### config.mk
export PLATFORM = ihp-sg13g2
export DESIGN_NAME = exec_alu_stage
export DESIGN_NICKNAME = d
export VERILOG_FILES = /design/src/rtl/exec_pkg.sv /design/src/rtl/exec_alu8.sv /design/src/rtl/exec_alu_stage.sv
export SDC_FILE = /design/constraint.sdc
export NUM_CORES = 1
export LEC_CHECK = 0
export ABC_AREA = 1
export BUFFER_PORTS_ARGS = -buffer_cell sg13g2_buf_2
export CORE_ASPECT_RATIO = 0.75
export CORE_MARGIN = 25
export CORE_UTILIZATION = 50
export CTS_CLUSTER_SIZE = 4
export DETAILED_ROUTE_END_ITERATION = 10
export PLACE_DENSITY = 0.8
export SLEW_MARGIN = 20
export SYNTH_ARGS = -nofsm -noshare
export SYNTH_HDL_FRONTEND = slang
export SYNTH_SLANG_ARGS = --single-unit
### constraint.sdc
create_clock -name clk -period 1.5 [get_ports clk]
set_input_delay 0.075 -clock clk [delete_from_list [all_inputs] [get_ports clk]]
set_output_delay 0.075 -clock clk [all_outputs]
set_load 0.1 [all_outputs]
### src/rtl/exec_pkg.sv
// Shared definitions for the execute stage: widths, opcode encodings and the
// S1 operand-latch payload.
package exec_pkg;

  localparam int unsigned DATA_W = 12;
  localparam int unsigned ALU_W  = 8;
  localparam int unsigned RD_W   = 3;
  localparam int unsigned OP_W   = 3;

  localparam logic [OP_W-1:0] OP_ADD  = 3'b000;
  localparam logic [OP_W-1:0] OP_SUB  = 3'b001;
  localparam logic [OP_W-1:0] OP_AND  = 3'b010;
  localparam logic [OP_W-1:0] OP_OR   = 3'b011;
  localparam logic [OP_W-1:0] OP_XOR  = 3'b100;
  localparam logic [OP_W-1:0] OP_SHL  = 3'b101;
  localparam logic [OP_W-1:0] OP_SHR  = 3'b110;
  localparam logic [OP_W-1:0] OP_PASS = 3'b111;

  // Only the active ALU bits of each operand are kept; the upper bits never
  // influence the result.
  typedef struct packed {
    logic [OP_W-1:0]  opcode;
    logic [ALU_W-1:0] op_a;
    logic [ALU_W-1:0] op_b;
    logic [RD_W-1:0]  rd;
  } s1_payload_t;

endpackage

### src/rtl/exec_alu8.sv
// Combinational 8-bit ALU with a two-group carry-lookahead adder shared by
// ADD and SUB.
//   opcode : operation select (exec_pkg OP_*)
//   a, b   : 8-bit operands
//   result : 8-bit result
//   carry  : ADD carry-out / SUB no-borrow, 0 for all other operations
module exec_alu8
  import exec_pkg::*;
(
  input  logic [OP_W-1:0]  opcode,
  input  logic [ALU_W-1:0] a,
  input  logic [ALU_W-1:0] b,
  output logic [ALU_W-1:0] result,
  output logic             carry
);

  // Carries into bit positions 1..4 of a 4-bit group, fully looked ahead.
  function automatic logic [3:0] cla4(input logic [3:0] g,
                                      input logic [3:0] p,
                                      input logic       cin);
    logic [3:0] c;
    c[0] = g[0] | (p[0] & cin);
    c[1] = g[1] | (p[1] & g[0]) | (p[1] & p[0] & cin);
    c[2] = g[2] | (p[2] & g[1]) | (p[2] & p[1] & g[0])
         | (p[2] & p[1] & p[0] & cin);
    c[3] = g[3] | (p[3] & g[2]) | (p[3] & p[2] & g[1])
         | (p[3] & p[2] & p[1] & g[0]) | (p[3] & p[2] & p[1] & p[0] & cin);
    return c;
  endfunction

  logic             is_sub;
  logic [ALU_W-1:0] b_eff;
  logic [ALU_W-1:0] gen;
  logic [ALU_W-1:0] prop;
  logic [3:0]       c_lo;
  logic [3:0]       c_hi;
  logic [ALU_W:0]   carries;
  logic [ALU_W-1:0] sum;

  // SUB is A + ~B + 1: invert B and feed the +1 in as carry-in.
  assign is_sub  = (opcode == OP_SUB);
  assign b_eff   = is_sub ? ~b : b;
  assign gen     = a & b_eff;
  assign prop    = a ^ b_eff;
  assign c_lo    = cla4(gen[3:0], prop[3:0], is_sub);
  assign c_hi    = cla4(gen[7:4], prop[7:4], c_lo[3]);
  assign carries = {c_hi, c_lo, is_sub};
  assign sum     = prop ^ carries[ALU_W-1:0];

  // Operation select.
  always_comb begin
    result = sum;
    carry  = 1'b0;
    case (opcode)
      OP_ADD,
      OP_SUB:  begin
        result = sum;
        carry  = carries[ALU_W];
      end
      OP_AND:  result = a & b;
      OP_OR:   result = a | b;
      OP_XOR:  result = a ^ b;
      OP_SHL:  result = a << b[2:0];
      OP_SHR:  result = a >> b[2:0];
      OP_PASS: result = b;
      default: result = sum;
    endcase
  end

endmodule

### src/rtl/exec_alu_stage.sv
// Two-deep pipelined execute stage: S1 latches the decoded operation, the ALU
// sits between S1 and S2, and S2 holds the result for writeback.
//   clk, rst_n          : clock, synchronous active-low reset
//   flush               : kills both stages at the next edge
//   in_valid/in_ready   : upstream handshake
//   in_opcode/op1/op2/rd: decoded operation
//   out_valid/out_ready : writeback handshake
//   out_result/rd/carry/zero : registered S2 result, result[11:8] always 0
module exec_alu_stage
  import exec_pkg::*;
(
  input  logic              clk,
  input  logic              rst_n,
  input  logic              flush,
  input  logic              in_valid,
  output logic              in_ready,
  input  logic [OP_W-1:0]   in_opcode,
  input  logic [DATA_W-1:0] in_op1,
  input  logic [DATA_W-1:0] in_op2,
  input  logic [RD_W-1:0]   in_rd,
  output logic              out_valid,
  input  logic              out_ready,
  output logic [DATA_W-1:0] out_result,
  output logic [RD_W-1:0]   out_rd,
  output logic              out_carry,
  output logic              out_zero
);

  logic              s1_valid;
  s1_payload_t       s1_q;
  logic              s2_valid;
  logic [DATA_W-1:0] s2_result;
  logic [RD_W-1:0]   s2_rd;
  logic              s2_carry;
  logic              s2_zero;

  logic              s2_adv;
  logic              accept;
  logic [ALU_W-1:0]  alu_result;
  logic              alu_carry;
  logic              unused_op_hi;

  // Upper operand bits are architecturally ignored.
  assign unused_op_hi = ^{in_op1[DATA_W-1:ALU_W], in_op2[DATA_W-1:ALU_W]};

  // Handshake: S1 may move into S2 when S2 is empty or draining.
  assign s2_adv   = s1_valid & (~s2_valid | out_ready);
  assign in_ready = rst_n & ~flush & (~s1_valid | s2_adv);
  assign accept   = in_valid & in_ready;

  exec_alu8 u_alu (
    .opcode (s1_q.opcode),
    .a      (s1_q.op_a),
    .b      (s1_q.op_b),
    .result (alu_result),
    .carry  (alu_carry)
  );

  // S1 operand latch.
  always_ff @(posedge clk) begin
    if (!rst_n) begin
      s1_valid <= 1'b0;
      s1_q     <= '0;
    end else begin
      if (flush)       s1_valid <= 1'b0;
      else if (accept) s1_valid <= 1'b1;
      else if (s2_adv) s1_valid <= 1'b0;

      if (accept) begin
        s1_q <= '{opcode: in_opcode,
                  op_a:   in_op1[ALU_W-1:0],
                  op_b:   in_op2[ALU_W-1:0],
                  rd:     in_rd};
      end
    end
  end

  // S2 result latch; flush kills the held item even if out_ready is high.
  always_ff @(posedge clk) begin
    if (!rst_n) begin
      s2_valid  <= 1'b0;
      s2_result <= '0;
      s2_rd     <= '0;
      s2_carry  <= 1'b0;
      s2_zero   <= 1'b0;
    end else begin
      if (flush)          s2_valid <= 1'b0;
      else if (s2_adv)    s2_valid <= 1'b1;
      else if (out_ready) s2_valid <= 1'b0;

      if (s2_adv && !flush) begin
        s2_result <= DATA_W'(alu_result);
        s2_rd     <= s1_q.rd;
        s2_carry  <= alu_carry;
        s2_zero   <= (alu_result == '0);
      end
    end
  end

  assign out_valid  = s2_valid;
  assign out_result = s2_result;
  assign out_rd     = s2_rd;
  assign out_carry  = s2_carry;
  assign out_zero   = s2_zero;

endmodule

==> impl_results.md, run 1 <==
* Status: complete, but fails checks
* Failing checks: setup timing
* Pre-Repair DR Iteration Count at 4
* CP Max Fanout at 4
* Total design power at 2360 uW
* Vias in the first global route at 3352
* IO Pins at 54
* Initial Util at 53.6%
* CTS tree: built
* Post-synthesis register bit count at 37
* CP top delay family: simple AND/OR/NAND/NOR gates
* DP Area at around 0.0063 mm2
* Cells after synthesis at 386
* Row count at 21
* Cts hold-fix bufs at 0
* Tightest hold margin at 0.0243 ns
* # fillers at 438
* Layout Nets at 638
* Tcrit/Tclk final at 117%
* WP data arrival at 1.85 ns
* Tapcells at 0
* Power Dens Cells at 353 mW/mm2
* Drt total wl at 12700 um
* Clk_skew at 0.00761 ns
* Vias post-DR at about 3.3k
* Final hold vios at 0
* Clock Sinks at 37
* Clk slew on worst S/H paths at 0.04 ns
* Ys Warns at 1
* Die Area at 0.0219 mm2
* Inserted Diodes at 0
* Grt ovf at 0
* Share of cells above drive strength 1 at 16.7%
* CP endpoint kind: flip-flop
* Vias per cell at 5.47
* Startpoint Class: flip-flop
* MaxCap Viol Count at 0
* Clock period minus worst slack at 1.76 ns
* Area Growth Syn to Fin at 40.6%
* Worst path most repeated cell: nand2_2
* Synthesized area per cell at 12.3 um2
* Crit Reg-Reg Startpoint: s1_q[20]
* Setup Crit Path Kind: reg -> reg
* Iteration-0 DRC Markers at 244
* Antenna violations before repair at 0
* Max-fanout violation count at 0
* Critical path's slowest cell: dfrbpq_2
* Skew-Pair Late Insertion Delay at 0.22 ns
* RePlAce Congestion at ~0.5
* Slew Limit Headroom at 88.7%
* CP startpoint: s1_q[20]
* Mapped Area at roughly 0.0048 mm2
* GRT Total Usage at 7.96%
* Hold Path Class: in -> reg
* PortBufs at 41
* CP Cell Sequence: nor2_2 > nand2_2 > buf_4 > buf_1 > xnor2_1 > xnor2_1 > nand2_2 > nand2_2 > nand2_2 > nand3_1 > nand2_1 > nand2_1 > nand3_1 > and2_1 > a21oi_2
* CTS Buffer Depth at 2
* Setup Slack @ Placement at -0.284 ns
* # H-tree levels at 3
* VDD IR-drop max at ~9 mV
* Setup violations, final at 5
* Die width at approximately 160 um
* Max Fclk at 568 MHz
* ANT nets after route at 0
* Post-Layout Cell Count at slightly above 600
* Buf/Inv on CP at 2
* HP Start: in_valid
* Req. time, crit path at 1.59 ns
* Root buf cell: buf_4
* RSZ-0062 raised after global routing: yes
* Worst setup margin at -0.261 ns
* DPL Wire Length at 10500 um
* Core footprint at 0.00888 mm2
* Synth unique cells at 29
* Largest stage delay, worst path at approximately 0.2 ns
* Die H at 134 um
* Num CTS Buffers at 9
* Final instance area at 0.00669 mm2
* Drc violations at 0
* Slew Viols, Final at 0
* Wirelength per Cell at 21.0 um
* Cells after DPL at 581
* Largest net degree at the start of global routing at 9
* Sequential element share of the synthesized area at a little under two fifths
* Pleak at between 0.15 and 0.2 uW
* Global-route wire length before repair at 20300 um
* Worst slew pin tran at ~0.28 ns
worst paths after layout:
check / end / slack [ns] / depth (start not counted)
worst max-delay path: out_result[7] / -0.26 / 15
worst min-delay path: s1_valid / 0.02 / 3
worst max register to register: out_result[7] / -0.26 / 15
worst min register to register: s1_q[1] / 0.31 / 2
cell type report:
| class | instances | area [um2] | area share (%) |
|---|---|---|---|
| tie cells | 41 | 298 | 4.45 |
| repair buffers | 188 | 1550 | 23.1 |
| clock buffers | 11 | 145 | 2.17 |
| flip-flops and latches | 37 | 1820 | 27.2 |
| inverters | 52 | 288 | 4.31 |
| multi-input cells | 274 | 2570 | 38.5 |
| clock inverters | 3 | 16.3 | 0.244 |
per-stage QoR:
step                      utilization, %  setup TNS, ns
after floorplan                        -         -0.102
after global placement              71.4         -0.658
after detailed placement            71.4          -1.02
after CTS                           73.8         -0.900
after global routing                75.4          -1.86
final                               75.4          -1.01
logic make-up after synthesis:
group / Yosys count / share of synthesized area [%]
and+or+nand+nor: 139 / 24.5
AOI/OAI and AO/OA: 124 / 24.1
buffers and inverters: 73 / 9.61
DFF: 37 / 38.1
xor gates and xnor gates: 10 / 3.05
other: 2 / 0.305
muxes: 1 / 0.381
flip-flops by register name, indices dropped and copies added, names as in the netlist:
name,flops
out_zero,1
s1_q,22
out_result,8
out_valid,1
out_carry,1
out_rd,3
s1_valid,1
synth_stat cells:
cell | instances | area (um2)
a22oi_1 | 1 | 10.8
nor2b_1 | 3 | 27.2
nand3b_1 | 2 | 25.4
a221oi_1 | 2 | 29.0
nor3_2 | 1 | 16.3
and2_1 | 3 | 27.2
nand3_1 | 28 | 254
inv_2 | 1 | 7.26
a21oi_1 | 60 | 544
and3_1 | 1 | 12.7
tielo | 1 | 7.26
a21o_1 | 2 | 25.4
dfrbpq_1 | 37 | 1810
nand2_1 | 49 | 356
nand2_2 | 6 | 65.3
buf_2 | 3 | 27.2
nand4_1 | 3 | 32.7
nor4_1 | 3 | 32.7
nor3_1 | 7 | 63.5
tiehi | 1 | 7.26
o21ai_1 | 59 | 535
nor2_1 | 26 | 189
buf_1 | 16 | 116
inv_1 | 51 | 278
mux2_1 | 1 | 18.1
xnor2_1 | 10 | 145
nor2_2 | 1 | 10.9
nand2b_1 | 6 | 54.4
buf_4 | 2 | 29.0
report_power, final:
group / switching [uW] / internal, uW
logic: 290 / 172
clock network: 252 / 241
registers: 22.9 / 1380
metal layers:
layer	GRT usage [%]	wire length (um)	vias up
Metal1	-	-	1709
Metal5	0	23	-
Metal3	13.6	5960	157
Metal2	18.7	5970	1439
Metal4	0.126	774	7
placed cells by master, fill, tap and decap left out:
cell        n
buf_2      49
tiehi      37
buf_8       4
and3_1      1
inv_2       3
nand4_1     3
a21o_1      2
nor3_2      6
nand2_2    10
nor3_1      2
nor4_1      3
buf_1     133
dfrbpq_1   32
xnor2_1    10
and2_1      3
a221oi_1    2
a22oi_1     1
tielo       4
o21ai_1    59
nand3b_1    2
a21oi_2     7
buf_4      13
a21oi_1    53
nand2_1    45
inv_1      52
mux2_1      1
nor2_2      3
dfrbpq_2    5
nand2b_1    6
nor2_1     24
nor2b_2     1
nand3_1    28
nor2b_1     2
repair_timing:
| item | in CTS | in global routing |
|---|---|---|
| gates resized for setup | 2 | 21 |
| pin swaps | 8 | 8 |
| endpoints found under the setup margin | 6 | 10 |
| setup buffers | 5 | 7 |
worst register-to-register path: cells and delay by family, from the launching register on:
kind / cells / stage delay (ns)
xor+xnor: 2 / 0.36
buf+inv: 2 / 0.21
simple gates: 10 / 0.82
flops: 1 / 0.20
compound gates: 1 / 0.06
Power figures use the tool's default switching activity.
==> run 2: changes to the inputs <==
--- a/config.mk
+++ b/config.mk
@@ -12,7 +12,7 @@
 export CORE_UTILIZATION = 50
 export CTS_CLUSTER_SIZE = 4
 export DETAILED_ROUTE_END_ITERATION = 10
-export PLACE_DENSITY = 0.8
+export PLACE_DENSITY = 0.77
 export SLEW_MARGIN = 20
 export SYNTH_ARGS = -nofsm -noshare
 export SYNTH_HDL_FRONTEND = slang
==> constraint.sdc (replaced) <==
create_clock -name clk -period 2 [get_ports clk]
set_input_delay 0.1 -clock clk [delete_from_list [all_inputs] [get_ports clk]]
set_output_delay 0.1 -clock clk [all_outputs]
set_load 0.1 [all_outputs]
==> impl_results.md, run 2 (synthesis gave the netlist of run 1 again) <==
* Commonest non-fill, non-tap cell in the layout: o21ai_1
* Layout Nets at 523 (-18%)
* Reg area at 0.00182 mm2 (-0.30%)
* Vias in the first global route at 2834 (-15%)
* PortBufs at 41 (unchanged)
* Skew-Pair Late Insertion Delay at 0.23 ns (about the same)
* Reg2Reg Depth at 16 (+1)
* Slew Viols, Final at 0 (unchanged)
* CP endpoint kind: flip-flop
* Tcrit/Tclk final at 92.3% (-25 points)
* Root buf cell: buf_4
* # H-tree levels at 3 (unchanged)
* # fillers at 490 (+12%)
* Setup Slack @ Placement at 0.0839 ns (+0.368 ns)
* WP data arrival at 1.95 ns (+0.10 ns)
* Grt ovf at 0 (unchanged)
* Vias per cell at 5.74 (+5.1%)
* Area of the multi-input gates at 0.00252 mm2 (-2.1%)
* Die width at 163 um (unchanged)
* GRT Total Usage at 6.86% (-1.1 points)
* Status: completed
* Core footprint at 0.00888 mm2 (unchanged)
* Cells after DPL at 471 (-19%)
* CTS tree: built
* CP Max Fanout at 5 (+1)
* Setup violations, final at 0 (-5)
* Iteration-0 DRC Markers at 173 (-29%)
* Final core utilization at 63.9% (-11 points)
* Die Area at 0.0219 mm2 (unchanged)
* Drc violations at 0 (unchanged)
* Inserted Diodes at 0 (unchanged)
* ANT nets after route at 0 (unchanged)
* Vias post-DR at 2808 (-15%)
* Clk_skew at 0.0141 ns (+0.00648 ns)
* Die H at 134 um (unchanged)
* Power Dens Cells at 295 mW/mm2 (-17%)
* Worst setup margin at 0.155 ns (+0.416 ns)
* Setup Crit Path Kind: reg -> reg
* RePlAce Congestion at 0.503 (unchanged)
* Max reg flops at 22 (unchanged)
* Max-fanout violation count at 0 (unchanged)
* Hold Path Class: in -> reg
* Clock period minus worst slack at 1.85 ns (+0.0837 ns)
* DPL Wire Length at 8830 um (-16%)
* Slew Limit Headroom at 85.8% (-2.9 points)
* VDD IR-drop max at 3.35 mV (-64%)
* Largest net degree at the start of global routing at 9 (unchanged)
* Req. time, crit path at 2.10 ns (+0.51 ns)
* Wirelength per Cell at 22.0 um (+4.6%)
* Commonest cells after routing, fill and taps aside: o21ai_1, a21oi_1, inv_1
* Hold Path Stages at 3 (unchanged)
* Antenna violations before repair at 0 (unchanged)
* Final hold vios at 0 (unchanged)
* Initial Util at 53.6% (unchanged)
* IO Pins at 54 (unchanged)
* Drt total wl at 10700 um (-16%)
* Clk slew on worst S/H paths at 0.04 ns (about the same)
* Num CTS Buffers at 9 (unchanged)
* MaxCap Viol Count at 0 (unchanged)
* Global-route wire length before repair at 17200 um (-15%)
* Worst slew pin tran at 0.355 ns (+0.0715 ns)
* Most flop-heavy register: s1_q
* Area Growth Syn to Fin at 19.3%
* Startpoint Class: flip-flop
* Post-Layout Cell Count at 489 (-19%)
* Tapcells at 0 (unchanged)
* Clock Sinks at 37 (unchanged)
* Max Fclk at 542 MHz (-4.5%)
* Pleak at 0.222 uW (+28%)
* Row count at 21 (unchanged)
* CTS Buffer Depth at 2 (unchanged)
* Pre-Repair DR Iteration Count at 4 (unchanged)
* Total design power at 1670 uW (-29%)
* Share of cells above drive strength 1 at 14.5% (-2.1 points)
==> run 2: changes by cell type in the layout (fill, tap and decap cells not counted), moves of 3 or more <==
| cell | delta |
|---|---|
| nand2_1 | +4 |
| buf_4 | -4 |
| dfrbpq_1 | +3 |
| nand2_2 | -4 |
| buf_8 | -4 |
| a21oi_2 | -4 |
| buf_1 | -102 |
| a21oi_1 | +4 |
| dfrbpq_2 | -3 |
| buf_2 | -7 |
| nor3_2 | -3 |
| nor3_1 | +3 |
==> run 2: power breakdown <==
group / total, uW / internal [uW] / switching (uW)
sequential: 1060 / 1040 / 20.7
clock: 347 / 169 / 177
combinational: 267 / 82.9 / 184
==> run 2: final timing paths <==
| path | startpoint | to | slack, ns |
|---|---|---|---|
| setup / recovery | s1_q[21] | out_zero | 0.15 |
| setup reg to reg | s1_q[21] | out_zero | 0.15 |
| hold / removal | in_valid | s1_valid | 0.06 |
| hold reg to reg | s1_q[1] | out_rd[1] | 0.30 |
==> run 2: per-stage QoR <==
step	cell area, um2	hold WS [ns]	setup TNS [ns]
4_1_cts	5580	0.0415	0
5_1_grt	5680	0.0416	-0.0325
6_report	5680	0.0561	0
3_5_place_dp	5430	0.283	0
3_3_place_gp	5430	0.269	0
2_1_floorplan	5040	0.195	0
==> run 2: cell type report <==
type,instances,share of cell area [%]
Clock buffer,9,2.30
Clock inverter,3,0.288
Inverter,52,5.08
Multi-Input combinational cell,274,44.4
Sequential cell,37,32.0
Tie cell,41,5.24
Timing Repair Buffer,73,10.7
==> run 2: layer usage <==
layer / up-vias / global-route usage, % / wire length (um)
Metal1: 1483 / - / -
Metal5: - / 0 / 0
Metal2: 1226 / 16.1 / 5080
Metal4: 0 / 0.147 / 487
Metal3: 99 / 11.7 / 5170
==> run 2: repair_timing <==
action / in CTS / in global routing
hold buffers: 0 / 0
setup buffers: 0 / 6
gates resized for setup: 0 / 12
endpoints found under the setup margin: 0 / 3
endpoints found under the hold margin: 0 / 0
==> run 2: critical path: stages, from the launching register on <==
cell	delay [ns]
dfrbpq_1	0.22
nor2_2	0.12
nand2_2	0.10
xnor2_1	0.14
xnor2_1	0.16
o21ai_1	0.16
nand2_2	0.09
nand2_1	0.06
nand2_2	0.07
nand2_2	0.04
nand2_2	0.08
nand3_1	0.07
nand2_2	0.06
nor2_1	0.09
nor2b_2	0.13
nand3_1	0.08
a21oi_1	0.07
